<file path="src/rtl/vga_pkg.sv">
// vga_pkg: timing constants and colour-code field helpers shared by vga and vga_code_sched
package vga_pkg;
    localparam int CODE_W      = 24;
    localparam int H_VISIBLE   = 800;
    localparam int H_SYNC_BEG  = 856;
    localparam int H_SYNC_END  = 976;
    localparam int H_TOTAL     = 1040;
    localparam int V_VISIBLE   = 600;
    localparam int V_SYNC_BEG  = 637;
    localparam int V_SYNC_END  = 643;
    localparam int V_TOTAL     = 666;
    localparam int LEFT_MSB    = 23;
    localparam int LEFT_LSB    = 12;
    localparam int RIGHT_MSB   = 11;
    localparam int RIGHT_LSB   = 0;

    function automatic logic [11:0] code_left(input logic [CODE_W-1:0] c);
        return c[LEFT_MSB:LEFT_LSB];
    endfunction

    function automatic logic [11:0] code_right(input logic [CODE_W-1:0] c);
        return c[RIGHT_MSB:RIGHT_LSB];
    endfunction
endpackage

</file>
<file path="src/rtl/sync_fifo.sv">
// sync_fifo: single-clock FIFO with occupancy count and synchronous flush
module sync_fifo #(
    parameter int W     = 24,
    parameter int DEPTH = 4,
    parameter int LW    = $clog2(DEPTH) + 1
) (
    input  logic          clk,
    input  logic          rst_n,
    input  logic          flush,
    input  logic          push,
    input  logic          pop,
    input  logic [W-1:0]  din,
    output logic [W-1:0]  dout,
    output logic          full,
    output logic          empty,
    output logic [LW-1:0] level
);
    localparam int AW = $clog2(DEPTH);

    logic [W-1:0]  r_mem [DEPTH];
    logic [AW-1:0] r_wp;
    logic [AW-1:0] r_rp;
    logic [LW-1:0] r_lvl;

    assign dout  = r_mem[r_rp];
    assign full  = (r_lvl == LW'(DEPTH));
    assign empty = (r_lvl == '0);
    assign level = r_lvl;

    // storage is not reset; only the pointers decide what is valid
    always_ff @(posedge clk) begin
        if (push) r_mem[r_wp] <= din;
    end

    // pointers wrap naturally because DEPTH is a power of two
    always_ff @(posedge clk or negedge rst_n) begin
        if (!rst_n) begin
            r_wp  <= '0;
            r_rp  <= '0;
            r_lvl <= '0;
        end else if (flush) begin
            r_wp  <= '0;
            r_rp  <= '0;
            r_lvl <= '0;
        end else begin
            r_wp  <= r_wp + AW'(push);
            r_rp  <= r_rp + AW'(pop);
            r_lvl <= r_lvl + LW'(push) - LW'(pop);
        end
    end
endmodule

</file>
<file path="src/rtl/vga_code_sched.sv">
// vga_code_sched: arbitrates two code requesters into a FIFO and presents one code per hold period at frame boundaries
module vga_code_sched #(
    parameter int CODE_W  = vga_pkg::CODE_W,
    parameter int DEPTH   = 4,
    parameter int H_TOTAL = vga_pkg::H_TOTAL,
    parameter int V_TOTAL = vga_pkg::V_TOTAL,
    parameter int LW      = $clog2(DEPTH) + 1
) (
    input  logic              clk,
    input  logic              rst_n,
    input  logic              a_valid,
    input  logic [CODE_W-1:0] a_code,
    output logic              a_ready,
    input  logic              b_valid,
    input  logic [CODE_W-1:0] b_code,
    output logic              b_ready,
    input  logic [7:0]        hold_frames,
    input  logic              flush,
    output logic [CODE_W-1:0] code,
    output logic              frame_end,
    output logic [LW-1:0]     level
);
    localparam int HW = $clog2(H_TOTAL);
    localparam int VW = $clog2(V_TOTAL);
    localparam logic [HW-1:0] H_LAST = HW'(H_TOTAL - 1);
    localparam logic [VW-1:0] V_LAST = VW'(V_TOTAL - 1);
    localparam logic RR_A = 1'b0;
    localparam logic RR_B = 1'b1;

    logic [HW-1:0]     r_h;
    logic [VW-1:0]     r_v;
    logic [7:0]        r_hold;
    logic              r_rr;
    logic [CODE_W-1:0] r_code;
    logic              w_full;
    logic              w_empty;
    logic              w_pop;
    logic              w_both;
    logic [CODE_W-1:0] w_head;
    logic [7:0]        w_hold_load;

    assign frame_end   = (r_h == H_LAST) && (r_v == V_LAST);
    assign w_both      = a_valid && b_valid;
    assign a_ready     = rst_n && !flush && !w_full && a_valid && (!b_valid || r_rr == RR_A);
    assign b_ready     = rst_n && !flush && !w_full && b_valid && (!a_valid || r_rr == RR_B);
    assign w_pop       = frame_end && !flush && (r_hold == 8'd0) && !w_empty;
    assign w_hold_load = (hold_frames == 8'd0) ? 8'd0 : hold_frames - 8'd1;
    assign code        = r_code;

    sync_fifo #(.W(CODE_W), .DEPTH(DEPTH), .LW(LW)) u_fifo (
        .clk   (clk),
        .rst_n (rst_n),
        .flush (flush),
        .push  (a_ready || b_ready),
        .pop   (w_pop),
        .din   (a_ready ? a_code : b_code),
        .dout  (w_head),
        .full  (w_full),
        .empty (w_empty),
        .level (level)
    );

    // free-running frame timing, aligned with vga by the shared reset
    always_ff @(posedge clk or negedge rst_n) begin
        if (!rst_n) begin
            r_h <= '0;
            r_v <= '0;
        end else begin
            r_h <= (r_h == H_LAST) ? '0 : r_h + 1'b1;
            r_v <= (r_h != H_LAST) ? r_v : (r_v == V_LAST) ? '0 : r_v + 1'b1;
        end
    end

    // round-robin pointer only moves when both requesters contend
    always_ff @(posedge clk or negedge rst_n) begin
        if (!rst_n) r_rr <= RR_A;
        else if (w_both && (a_ready || b_ready)) r_rr <= a_ready ? RR_B : RR_A;
    end

    // pop at frame end once the hold period has expired, otherwise count it down
    always_ff @(posedge clk or negedge rst_n) begin
        if (!rst_n) begin
            r_code <= '0;
            r_hold <= '0;
        end else if (flush) begin
            r_hold <= '0;
        end else if (w_pop) begin
            r_code <= w_head;
            r_hold <= w_hold_load;
        end else if (frame_end && r_hold != 8'd0) begin
            r_hold <= r_hold - 8'd1;
        end
    end
endmodule

</file>
<file path="config.mk">
export PLATFORM = asap7
export DESIGN_NAME = vga_code_sched
export DESIGN_NICKNAME = d
export VERILOG_FILES = /design/src/rtl/vga_pkg.sv /design/src/rtl/sync_fifo.sv /design/src/rtl/vga_code_sched.sv
export SDC_FILE = /design/constraint.sdc
export NUM_CORES = 1
export LEC_CHECK = 0
export ABC_CLOCK_PERIOD_IN_PS = 330
export BUFFER_PORTS_ARGS = -buffer_cell BUFx3_ASAP7_75t_R
export CAP_MARGIN = 20
export CORE_MARGIN = 1
export CORE_UTILIZATION = 54
export CORNER = BC
export DETAILED_ROUTE_END_ITERATION = 8
export GPL_ROUTABILITY_DRIVEN = 0
export GPL_TIMING_DRIVEN = 1
export PLACE_DENSITY = 0.74
export RECOVER_POWER = 25
export SLEW_MARGIN = 20
export SYNTH_ARGS = -nofsm -noshare
export SYNTH_HDL_FRONTEND = slang
export SYNTH_HIERARCHICAL = 1
export SYNTH_MINIMUM_KEEP_SIZE = 0
export SYNTH_SLANG_ARGS = --single-unit
export TNS_END_PERCENT = 10
</file>
<file path="constraint.sdc">
# times in ps, capacitances in fF
create_clock -name clk -period 330 [get_ports clk]
set_clock_uncertainty 10 [all_clocks]
set_input_delay 16.5 -clock clk [delete_from_list [all_inputs] [get_ports clk]]
set_output_delay 16.5 -clock clk [all_outputs]
set_load 1 [all_outputs]
</file>
After elaboration in Yosys (flattened, before gate mapping)
Memories as Yosys holds them, arrays and structs flattened. A register that Yosys moved wholly into a read port is not among the register bits.
Index checks and enable logic that the tools add are counted.
{"block": "word_totals", "register_bits": 37, "mem_bits_rw": 96, "input_bits": 61, "out_inout_bits": 30, "n_memories": 1}
{"memory": "u_fifo.r_mem", "depth": 4, "word_bits": 24, "read_ports": 1, "rd_clocked_by_memory_dff": 1, "wr": 1, "line_no": "sync_fifo.sv:20", "rtl": "logic [W-1:0] r_mem [DEPTH];"}
{"block": "op_classes", "n_addsub": 8, "n_eq_ne": 4, "n_mux": 13, "bitwise": 2, "n_reduce_logical": 28}
{"op": "$mux 8", "count": 4}
{"op": "$mux 24", "count": 1}
{"op": "$logic_not 8->1", "count": 2}
{"op": "$sub 8x1->8 const B", "count": 2}
{"op": "$logic_and 1x1->1", "count": 13}
{"op": "$add 11x1->11 const B", "count": 1}
{"op": "$eq 11x11->1 const B", "count": 1}
{"op": "$mux 11", "count": 1}
{"op": "$ne 11x11->1 const B", "count": 1}
{"op": "$add 10x1->10 const B", "count": 1}
{"op": "$eq 10x10->1 const B", "count": 1}
{"op": "$mux 10", "count": 1}
{"op": "$reduce_bool 8->1", "count": 1}
{"op": "$logic_not 1->1", "count": 6}
{"op": "$add 2x1->2", "count": 2}
{"op": "$mux 2", "count": 2}
{"op": "$add 3x1->3", "count": 1}
{"op": "$eq 3x3->1 const B", "count": 1}
{"op": "$logic_not 3->1", "count": 1}
{"op": "$logic_or 1x1->1", "count": 3}
{"op": "$mux 1", "count": 3}
{"op": "$mux 3", "count": 1}
{"op": "$reduce_bool 3->1", "count": 1}
{"op": "$sub 3x1->3", "count": 1}
{"op": "2 further kinds", "count": 3}

Depth between registers and ports, before layout
Gate-level depths: netlist (run 1).
{"block": "depth", "ltp_word": 9, "mapped_depth": 16, "depth_no_buf": 14}

By module
The synthesis (run 1) kept the hierarchy.
{"module": "sync_fifo", "instances": 1, "cells_per_inst": 592, "area_per_inst_um2": 72.346, "seq_area_each_um2": 30.647}
{"module": "vga_code_sched", "instances": 1, "cells_per_inst": 340, "area_per_inst_um2": 46.612, "seq_area_each_um2": 20.470}

Worst setup path after synthesis (run 1)
No wires, ideal clock.
{"block": "synth_timing", "path_kind": "reg2reg", "start": "register u_fifo.r_lvl[2] (netlist: u_fifo/level[2])", "end": "register u_fifo.r_lvl[2] (netlist: u_fifo/level[2])", "arrival_ps": 346.2, "setup_slack_ps": -40.9, "path_stages_with_launch": 17, "n_path_buf": 2, "synth_period_minus_slack_ps": 370.9, "path_cell_list": "DFFASRHQNx1 -> INVx1 -> AND3x1 -> INVx1 -> AND3x1 -> NAND2x1 -> AO21x1 -> INVx1 -> BUFx2 -> OR2x2 -> BUFx4f -> XNOR2x2 -> OR2x2 -> FAx1 -> XNOR2x2 -> XNOR2x2 -> AND2x2"}
{"block": "synth_between", "elab_chain_cells": 9, "word_cells_on_any_way": 14, "cone_classes": "add/sub (2); eq/ne (1); mux (1); reduce/logical (10)"}
{"element": "start: declaration", "line_no": "sync_fifo.sv:23", "rtl": "logic [LW-1:0] r_lvl;"}
{"element": "start signal: assignment", "line_no": "sync_fifo.sv:48", "rtl": "r_lvl <= r_lvl + LW'(push) - LW'(pop);"}
{"element": "$eq 3x3->1", "line_no": "sync_fifo.sv:26", "rtl": "assign full = (r_lvl == LW'(DEPTH));"}
{"element": "named net w_full", "line_no": "vga_code_sched.sv:35", "rtl": "logic w_full;"}
{"element": "$logic_not 1->1", "line_no": "vga_code_sched.sv:44", "rtl": "assign a_ready = rst_n && !flush && !w_full && a_valid && (!b_valid || r_rr == RR_A);"}
{"element": "$logic_and 1x1->1 (3 in series)", "line_no": "vga_code_sched.sv:44"}
{"element": "named net a_ready", "line_no": "vga_code_sched.sv:13", "rtl": "output logic a_ready,"}
{"element": "$logic_or 1x1->1", "line_no": "vga_code_sched.sv:54", "rtl": ".push (a_ready || b_ready),"}
{"element": "$add 3x1->3", "line_no": "sync_fifo.sv:48"}
{"element": "$sub 3x1->3", "line_no": "sync_fifo.sv:48"}
{"element": "$mux 3", "line_no": "sync_fifo.sv:41", "rtl": "end else if (flush) begin"}
The timed path passes the listed nets, and every way through them passes these cells.
A chain may end at the register's enable or synchronous reset.

Worst setup path after layout (run 1)
{"block": "layout_timing", "start": "register r_h[1]", "end": "register u_fifo.r_lvl[2] (netlist: u_fifo/level[2])"}
{"block": "layout_between", "elab_chain_cells": 7}
{"element": "start: declaration", "line_no": "vga_code_sched.sv:30", "rtl": "logic [HW-1:0] r_h;"}
{"element": "start signal: assignment", "line_no": "vga_code_sched.sv:69", "rtl": "r_h <= (r_h == H_LAST) ? '0 : r_h + 1'b1;"}
{"element": "$eq 11x11->1", "line_no": "vga_code_sched.sv:42", "rtl": "assign frame_end = (r_h == H_LAST) && (r_v == V_LAST);"}
{"element": "$logic_and 1x1->1", "line_no": "vga_code_sched.sv:42"}
{"element": "$logic_and 1x1->1 (3 in series)", "line_no": "vga_code_sched.sv:46", "rtl": "assign w_pop = frame_end && !flush && (r_hold == 8'd0) && !w_empty;"}
{"element": "named net w_pop", "line_no": "vga_code_sched.sv:37", "rtl": "logic w_pop;"}
{"element": "$sub 3x1->3", "line_no": "sync_fifo.sv:48"}
{"element": "$mux 3", "line_no": "sync_fifo.sv:41"}
The timed path passes the listed nets, and every way through them passes these cells.

==> results of run 1 <==
sequential cells by signal, indices dropped and copies added, names as in the netlist:
signal        cells
code             24
r_hold            8
u_fifo/r_mem     96
r_v              10
r_h              11
u_fifo/level      3
r_rr              1
u_fifo/r_wp       2
u_fifo/r_rp       2
metal layers:
metal | vias up | wire length [um]
M2 | 4702 | 960
M3 | 521 | 1120
M5 | 0 | 49
M4 | 62 | 250
M1 | 3456 | -
M7 | - | 0
M6 | 0 | 0
tightest hold or removal path, cell delays in order:
cell and delay [ps]:
BUFx3 10, AND2x2 13, AO21x1 18, AND4x1 15, AO21x1 12
cells in the final DEF, fill, tap and decap left out, types with 26 or more instances in the layout:
master         n
DFFASRHQNx1   61
BUFx3        110
AO21x1        95
NOR2x1        26
AND2x2        60
NAND2x1       61
AO21x2        32
OA21x2        79
TIEHIx1       61
BUFx2         81
OA211x2       28
INVx1        144
AND4x1        27
OR4x1         34
OR3x1         35
DFFHQNx1      96
kinds of logic after synthesis:
group,synth area share (%)
flip-flops,43.0
AND/OR/NAND/NOR,22.3
other,0.0735
adder cells (fa/ha/maj),0.172
buffers and inverters,9.88
XOR/XNOR,3.10
AO/OA/AOI/OAI,21.5
final timing paths:
kind	endpoint
worst max-delay path	u_fifo/level[2]$_DFF_PN0_
worst min-delay path	u_fifo/r_mem[1][23]$_DFFE_PP_
worst max register to register	u_fifo/level[2]$_DFF_PN0_
worst min register to register	u_fifo/r_mem[0][6]$_DFFE_PP_
max in group asynchronous	u_fifo/r_wp[1]$_DFF_PN0_
min in group asynchronous	code[21]$_DFFE_PN0P_
power by group:
part | leakage (uW) | internal (uW) | switching (uW) | total, uW
sequential | 0.0221 | 915 | 90.7 | 1010
clock | 0.00569 | 485 | 285 | 770
combinational | 0.0575 | 341 | 262 | 603
repair_timing:
action	4_1_cts	5_1_grt
hold endpoints to repair	173	4
gates resized for setup	0	1
setup buffers	0	0
hold buffers	75	2
setup endpoints to repair	0	1
metrics by stage:
stage / TNS (ps) / util, %
final: 0 / 65.8
after global routing: 0 / 65.8
after CTS: 0 / 65.7
after detailed placement: 0 / 60.4
after global placement: 0 / 60.4
after floorplan: -5.25 / -
final cells by class:
class                      count  area (um2)
clock inverter                 5       0.423
sequential                   157        51.1
tap                          108        3.15
fill                        1146        73.7
timing repair buffer         194        16.1
tie                           61        2.67
inverter                     149        6.65
multi-input combinational    564        56.3
clock buffer                  27        5.64
==> results.sh, run 1 <==
export IMPL_min_period_ps=316
export IMPL_slew_headroom_pct=31.0
export IMPL_clockBufferDepth=2
export IMPL_ir_drop_mv=5.43
export IMPL_root_buffer="BUFx4"
export IMPL_synth_common_cells="INVx1 (145), AO21x1 (96), DFFHQNx1 (96)"
export IMPL_whs_ps=0.985
export IMPL_preCtsSetupSlack_ps=12.4
export IMPL_antenna_cells=0
export IMPL_clk_latency_ps=64
export IMPL_cts_tree="built"
export IMPL_wl_um=2380
export IMPL_die_h_um=16.8
export IMPL_hpwl_um=1560
export IMPL_use_m4_pct=3.09
export IMPL_ios=91
export IMPL_htreeDepth=4
export IMPL_grt_use_m3_pct=20.2
export IMPL_cp_top_family="simple AND/OR/NAND/NOR gates"
export IMPL_r2r_start="r_h[1]$_DFF_PN0_"
export IMPL_wl_per_cell_um=1.88
export IMPL_rsz0062_at_grt="false"
export IMPL_cts_buffers=17
export IMPL_stdcell_count=1265
export IMPL_ys_async_sr_fraction_pct=38.9
export IMPL_die_area_um2=284
export IMPL_max_freq_ghz=3.16
export IMPL_syn_area_um2=119
export IMPL_drv_cap=0
export IMPL_fin_area_um2=142
export IMPL_initial_core_util_pct=55.1
export IMPL_drc_errors=0
export IMPL_ys_ff_latch=157
export IMPL_path_class="flip-flop to flip-flop"
export IMPL_grt_busiest_layer="M2"
export IMPL_drive_gt1_share_pct=40.8
export IMPL_grt_pass1_wl_um=3870
export IMPL_finalHoldViolCount=0
export IMPL_core_um2=216
export IMPL_reg2reg_slack_ps=14
export IMPL_synth_area_leader_cell="DFFHQNx1"
export IMPL_grt_max_degree=60
export IMPL_crit_required_ps=367
export IMPL_hold_class="primary input to flip-flop"
export IMPL_synth_most_common_cell="INVx1"
export IMPL_yosys_warnings=33
export IMPL_synth_lib_cells_used_distinct=40
export IMPL_finalNetCount=1206
export IMPL_clkTransAtPathRegs_ps=12
export IMPL_dpl_cell_area_um2=130
export IMPL_finalMaxSlewViolations=0
export IMPL_worstSetupStartpointType="flip-flop"
export IMPL_leakage_uw=0.0853
export IMPL_crit_buf_inv=1
export IMPL_yosys_top_cells_area="DFFHQNx1 (24%), DFFASRHQNx1 (19%), AO21x1 (7.1%)"
export IMPL_cp_arrival_ps=353
export IMPL_power_density_nw_per_um2=16700
export IMPL_path_common_cell="XNOR2x2"
export IMPL_reg2reg_depth=10
export IMPL_numPortBuffers=90
export IMPL_dr_pass1_iters=4
export IMPL_rows=54
export IMPL_finalPower_uw=2380
export IMPL_critical_path_depth=10
export IMPL_status="finished, final reports clean"
export IMPL_crit_start="r_h[1]$_DFF_PN0_"
export IMPL_yosys_area_top_type_share_pct=23.5
export IMPL_grt_pass1_vias=8139
export IMPL_setup_viol=0
export IMPL_finalCritPeriodShare_pct=95.8
export IMPL_drtIter0Drc=188
export IMPL_syn_to_final_growth_pct=19.4
export IMPL_die_w_um=16.8
export IMPL_fin_ws_ps=13.8
export IMPL_grt_overflow=0
export IMPL_worstPathCellList="OR4x2 > OR5x1 > INVx1 > AND5x2 > XNOR2x2 > OR2x2 > FAx1 > XNOR2x2 > XNOR2x2 > AND2x2"
export IMPL_crit_path_end_kind="flip-flop"
export IMPL_post_drt_via_cell_ratio=6.91
export IMPL_postSynthAreaPerCell_um2=0.128
export IMPL_cpPeakStageDelay_ps=43
export IMPL_placed_cells=1156
export IMPL_num_vias=8741
export IMPL_hp_start="a_code[23]"
export IMPL_tightest_slew_ps=221
export IMPL_slowest_stage="DFFASRHQNx1"
export IMPL_grt_util_all_layers_pct=10.4
export IMPL_cts_sinks=157
export IMPL_ys_flop_type="DFFHQNx1"
export IMPL_use_m2_pct=25.3
export IMPL_postRouteAntennaNets=0
export IMPL_netlist_instances=932
export IMPL_ys_seq_area_share_pct=43.0
export IMPL_cp_max_fo=5
export IMPL_hold_depth=5
Note: power is estimated with default switching activity, not from simulation.
==> run 2: changes to the inputs <==
CORE_UTILIZATION = 55   (was 54)
CTS_BUF_LIST = BUFx8_ASAP7_75t_R   (was not set)
PLACE_DENSITY = 0.76   (was 0.74)
==> run 2 against run 1 <==
Against the previous run:
- register-to-register slack got worse by 4 ps
- global-route usage decreased by 0.057 points
- sequential power hardly changed
- critical path type unchanged
- largest cell class unchanged
- largest power group unchanged
- highest routed layer unchanged
==> results.sh, run 2 (synthesized netlist as in run 1, its figures left out) <==
export IMPL_status="finished, final reports clean"
export IMPL_reg2reg_slack_ps=10
export IMPL_crit_end="u_fifo/level[2]$_DFF_PN0_"
export IMPL_wl_per_cell_um=1.92
export IMPL_finalMaxSlewViolations=0
export IMPL_ir_drop_mv=7.23
export IMPL_setup_viol=0
export IMPL_worstSetupStartpointType="flip-flop"
export IMPL_p_int_uw=1520
export IMPL_worstPathCellList="OR4x2 > OR5x1 > INVx1 > AND5x1 > XNOR2x2 > OR2x2 > FAx1 > XNOR2x2 > XNOR2x2 > AND2x2"
export IMPL_cts_sinks=157
export IMPL_antenna_cells=0
export IMPL_clockBufferDepth=2
export IMPL_preCtsSetupSlack_ps=13.6
export IMPL_reg2reg_depth=10
export IMPL_slowest_stage="DFFASRHQNx1"
export IMPL_stdcell_count=1224
export IMPL_finalHoldViolCount=0
export IMPL_dpl_cell_area_um2=131
export IMPL_numPortBuffers=90
export IMPL_finalCritPeriodShare_pct=97.0
export IMPL_drv_cap=0
export IMPL_cp_top_family="simple AND/OR/NAND/NOR gates"
export IMPL_cts_buffers=17
export IMPL_pwr_share_comb_pct=27.0
export IMPL_power_density_nw_per_um2=15800
export IMPL_critical_path_depth=10
export IMPL_initial_core_util_pct=55.8
export IMPL_postRouteAntennaNets=0
export IMPL_layout_commonest_cell="INVx1"
export IMPL_die_h_um=16.7
export IMPL_min_period_ps=320
export IMPL_clk_latency_ps=50
export IMPL_fin_ws_ps=9.95
export IMPL_hpwl_um=1610
export IMPL_placed_cells=1161
export IMPL_cp_max_fo=4
export IMPL_die_w_um=16.7
export IMPL_postCtsSetupBuffers=0
export IMPL_clockPowerShare_pct=26.9
export IMPL_top_register="u_fifo/r_mem"
export IMPL_syn_to_final_growth_pct=16.2
export IMPL_largest_reg_flops=96
export IMPL_wl_um=2350
export IMPL_hp_start="b_code[7]"
export IMPL_nFillCells=1171
export IMPL_post_drt_via_cell_ratio=6.92
export IMPL_grt_overflow=0
export IMPL_hold_class="primary input to flip-flop"
export IMPL_path_common_cell="XNOR2x2"
export IMPL_grt_util_all_layers_pct=10.3
export IMPL_drtIter0Drc=195
export IMPL_crit_required_ps=355
export IMPL_cts_tree="built"
export IMPL_die_area_um2=279
export IMPL_fin_area_um2=138
export IMPL_dr_pass1_iters=4
export IMPL_r2r_start="r_h[1]$_DFF_PN0_"
export IMPL_cpPeakStageDelay_ps=43
export IMPL_hold_depth=4
export IMPL_slew_headroom_pct=28.0
export IMPL_grt_pass1_wl_um=3790
export IMPL_tightest_slew_ps=230
export IMPL_final_cell_mix="INVx1 (144), BUFx3 (114), DFFHQNx1 (96)"
export IMPL_ios=91
export IMPL_path_class="flip-flop to flip-flop"
export IMPL_p_switching_uw=670
export IMPL_crit_path_end_kind="flip-flop"
export IMPL_root_buffer="BUFx8"
export IMPL_finalNetCount=1165
export IMPL_drc_errors=0
export IMPL_rows=54
export IMPL_num_vias=8476
export IMPL_p_sw_share_pct=30.6
export IMPL_reg2reg_to="u_fifo/level[2]$_DFF_PN0_"
export IMPL_power_frac_seq_pct=46.1
export IMPL_grt_max_degree=62
export IMPL_crit_start="r_h[1]$_DFF_PN0_"
export IMPL_htreeDepth=4
export IMPL_core_um2=213
export IMPL_finalPower_uw=2190
export IMPL_grt_pass1_vias=7920
export IMPL_clkTransAtPathRegs_ps=15
export IMPL_cp_arrival_ps=345
export IMPL_rsz0062_at_grt="false"
export IMPL_drive_gt1_share_pct=38.5
export IMPL_leakage_uw=0.0823
export IMPL_crit_buf_inv=1
export IMPL_max_freq_ghz=3.12
-- run 2: timing repair --
item,4_1_cts,5_1_grt
hold endpoints to repair,43,3
gates resized for setup,0,0
hold buffers,29,2
-- run 2: worst min-delay path, delay by kind of cell --
kind / cells / cell delay, ps
buf+inv: 1 / 10
compound gates: 2 / 31
simple gates: 1 / 14
-- run 2: per-layer routing --
metal	GRT usage, %	wire (um)	vias up	part of all wire [%]
M6	0	0	0	0
M5	2.10	50	0	2.1
M3	20.4	1120	532	48
M2	25.1	909	4508	39
M4	2.88	268	62	11
M1	-	-	3374	-
M7	0	0	-	0
-- run 2: worst min-delay path by stage --
| stage | to |
|---|---|
| floorplan | code[0]$_DFFE_PN0P_ |
| global placement | r_hold[5]$_DFFE_PN0P_ |
| detailed placement | r_hold[5]$_DFFE_PN0P_ |
| CTS | r_rr$_DFFE_PN0P_ |
| global route | r_hold[6]$_DFFE_PN0P_ |
| finish | u_fifo/r_mem[1][7]$_DFFE_PP_ |
-- run 2: stage by stage --
| stage | setup TNS (ps) | hold WS (ps) | utilization [%] |
|---|---|---|---|
| after floorplan | -5.25 | -10.4 | - |
| final | 0 | 2.24 | 64.8 |
| after CTS | 0 | 0.357 | 64.7 |
| after global routing | 0 | 0.257 | 64.8 |
| after global placement | 0 | 33.9 | 61.3 |
| after detailed placement | 0 | 34.0 | 61.3 |
-- run 2: area by class of cell --
type / count / area [um2] / share of cell area (%)
timing repair buffer: 153 / 13.3 / 9.59
inverter: 149 / 6.65 / 4.81
sequential: 157 / 51.1 / 37.0
clock buffer: 17 / 2.97 / 2.15
clock inverter: 15 / 2.26 / 1.64
tap: 108 / 3.15 / 2.28
tie: 61 / 2.67 / 1.93
multi-input combinational: 564 / 56.1 / 40.6
-- run 2: power groups by stage --
stage	sequential (uW)	combinational (uW)	clock, uW
6_report	1010	590	588
5_1_grt	1020	619	613
4_1_cts	1010	589	593
3_5_place_dp	1030	576	0
3_3_place_gp	1030	571	0
2_1_floorplan	1020	500	0
==> run 3: changes to the inputs <==
CORE_ASPECT_RATIO = 0.5   (was not set)
GPL_TIMING_DRIVEN = 0   (was 1)
SKIP_LAST_GASP = 1   (was not set)
==> run 3 against run 2 <==
Against the previous run:
- non-clock buffer count is 48 higher
- flip-flop and latch count stayed put
- first-iteration DRC count is 20% lower
==> results.sh, run 3 (synthesized netlist as in run 1, its figures left out) <==
export IMPL_antenna_cells=0
export IMPL_wl_um=2600
export IMPL_tightest_slew_ps=124
export IMPL_dpl_cell_area_um2=132
export IMPL_numPortBuffers=90
export IMPL_cts_sinks=157
export IMPL_whs_ps=1.19
export IMPL_ios=91
export IMPL_finalHoldViolCount=0
export IMPL_num_vias=8956
export IMPL_cts_tree="built"
export IMPL_cp_arrival_ps=348
export IMPL_layout_commonest_cell="INVx1"
export IMPL_drtIter0Drc=156
export IMPL_htreeDepth=4
export IMPL_slowest_stage="DFFASRHQNx1"
export IMPL_wl_m4_um=312
export IMPL_worstPathCellList="OR4x2 > OR5x1 > BUFx6f > INVx1 > AND5x2 > XNOR2x2 > OR2x2 > FAx1 > XNOR2x2 > XNOR2x2 > AND2x2"
export IMPL_slew_headroom_pct=61.3
export IMPL_grt_util_all_layers_pct=11.6
export IMPL_leakage_uw=0.0865
export IMPL_dr_wl_m3_um=1200
export IMPL_post_drt_via_cell_ratio=7.22
export IMPL_die_area_um2=283
export IMPL_cpPeakStageDelay_ps=44
export IMPL_grt_pass1_vias=8443
export IMPL_syn_to_final_growth_pct=18.5
export IMPL_rows=38
export IMPL_grt_overflow=0
export IMPL_grt_max_degree=35
export IMPL_top_register="u_fifo/r_mem"
export IMPL_finalMaxSlewViolations=0
export IMPL_drive_gt1_share_pct=41.2
export IMPL_largest_reg_flops=96
export IMPL_finalCritPeriodShare_pct=98.1
export IMPL_initial_core_util_pct=55.9
export IMPL_path_common_cell="XNOR2x2"
export IMPL_crit_path_end_kind="flip-flop"
export IMPL_crit_required_ps=354
export IMPL_wl_per_cell_um=2.10
export IMPL_hpwl_um=1800
export IMPL_final_cell_mix="INVx1 (144), BUFx3 (114), DFFHQNx1 (96)"
export IMPL_nFillCells=1139
export IMPL_ir_drop_mv=5.43
export IMPL_hold_class="primary input to flip-flop"
export IMPL_cts_buffers=17
export IMPL_setup_viol=0
export IMPL_power_density_nw_per_um2=15600
export IMPL_clockBufferDepth=2
export IMPL_core_um2=213
export IMPL_drv_cap=0
export IMPL_fin_area_um2=141
export IMPL_min_period_ps=324
export IMPL_root_buffer="BUFx8"
export IMPL_status="finished, final reports clean"
export IMPL_die_w_um=22.8
export IMPL_cp_max_fo=9
export IMPL_clk_latency_ps=49
export IMPL_rsz0062_at_grt="false"
export IMPL_worstSetupStartpointType="flip-flop"
export IMPL_path_class="flip-flop to flip-flop"
export IMPL_drc_errors=0
export IMPL_max_freq_ghz=3.09
export IMPL_grt_pass1_wl_um=4130
export IMPL_dr_pass1_iters=4
export IMPL_postRouteAntennaNets=0
export IMPL_die_h_um=12.4
export IMPL_clkTransAtPathRegs_ps=14
export IMPL_wirelength_m2_um=998
export IMPL_finalNetCount=1213
## run 3: cell types whose count changed in the layout (fill, tap and decap cells not counted), moves of 2 or more
cell and delta:
BUFx2 +45, INVx6 -2, INVx4 +2, INVx3 +2, INVx5 -2, INVx8 +2, BUFx4f +2
## run 3: worst max-delay path: cells and delay by family (launching register included)
kind | cells | cell delay [ps]
DFF | 1 | 44
and+or+nand+nor | 5 | 131
adders and majority gates | 1 | 17
xor gates and xnor gates | 3 | 77
buffers and inverters | 2 | 27
## run 3: worst paths after layout
| kind | cells past startpoint | start | slack, ps | end |
|---|---|---|---|---|
| max | 11 | r_h[3]$_DFF_PN0_ | 6 | u_fifo/level[2]$_DFF_PN0_ |
| min | 4 | hold_frames[4] | 1 | r_hold[4]$_DFFE_PN0P_ |
| max reg2reg | 11 | r_h[3]$_DFF_PN0_ | 6 | u_fifo/level[2]$_DFF_PN0_ |
| min reg2reg | 2 | u_fifo/r_mem[1][5]$_DFFE_PP_ | 36 | u_fifo/r_mem[1][5]$_DFFE_PP_ |
| max in group asynchronous | 6 | rst_n | 203 | code[7]$_DFFE_PN0P_ |
| min in group asynchronous | 5 | rst_n | 18 | code[18]$_DFFE_PN0P_ |
## run 3: layout make-up
class	instances	area [um2]	area share [%]
inverter	149	6.68	4.74
clock buffer	17	2.97	2.11
buffer	58	5.13	3.64
tap	76	2.22	1.57
tie	61	2.67	1.89
sequential	157	51.1	36.3
timing repair buffer	143	11.9	8.44
clock inverter	15	2.03	1.44
multi-input combinational	564	56.3	39.9
## run 3: stage by stage
step / std cells / TNS, ps / total power [uW] / util (%) / setup slack (ps)
2_1_floorplan: 991 / -5.25 / 1520 / - / -5.25
3_3_place_gp: 1157 / -66.4 / 1600 / 62.0 / -51.9
3_5_place_dp: 1157 / -73.1 / 1610 / 62.0 / -55.2
4_1_cts: 1238 / 0 / 2200 / 66.2 / 2.45
5_1_grt: 1240 / 0 / 2260 / 66.3 / 1.02
6_report: 1240 / 0 / 2200 / 66.3 / 6.33
## run 3: power by group
group	leakage (uW)	total, uW	switching, uW	internal [uW]
logic	0.0605	610	265	344
clock network	0.00389	591	322	270
registers	0.0221	1000	90.1	913
total	0.0865	2200	677	1530
## run 3: per-layer routing
layer,global-route usage (%),share of wire [%],vias up
M1,-,-,3470
M2,28.3,38,4807
M3,22.6,46,585
M4,2.86,12,94
M5,3.37,3.5,0
M6,0,0,0
M7,0,0,-
## run 3: timing repair
action	in CTS	in global routing
endpoints found under the setup margin	1	1
setup buffers	11	2
resized for setup	3	1
hold buffers	40	0
endpoints found under the hold margin	91	0
pin swaps	3	1
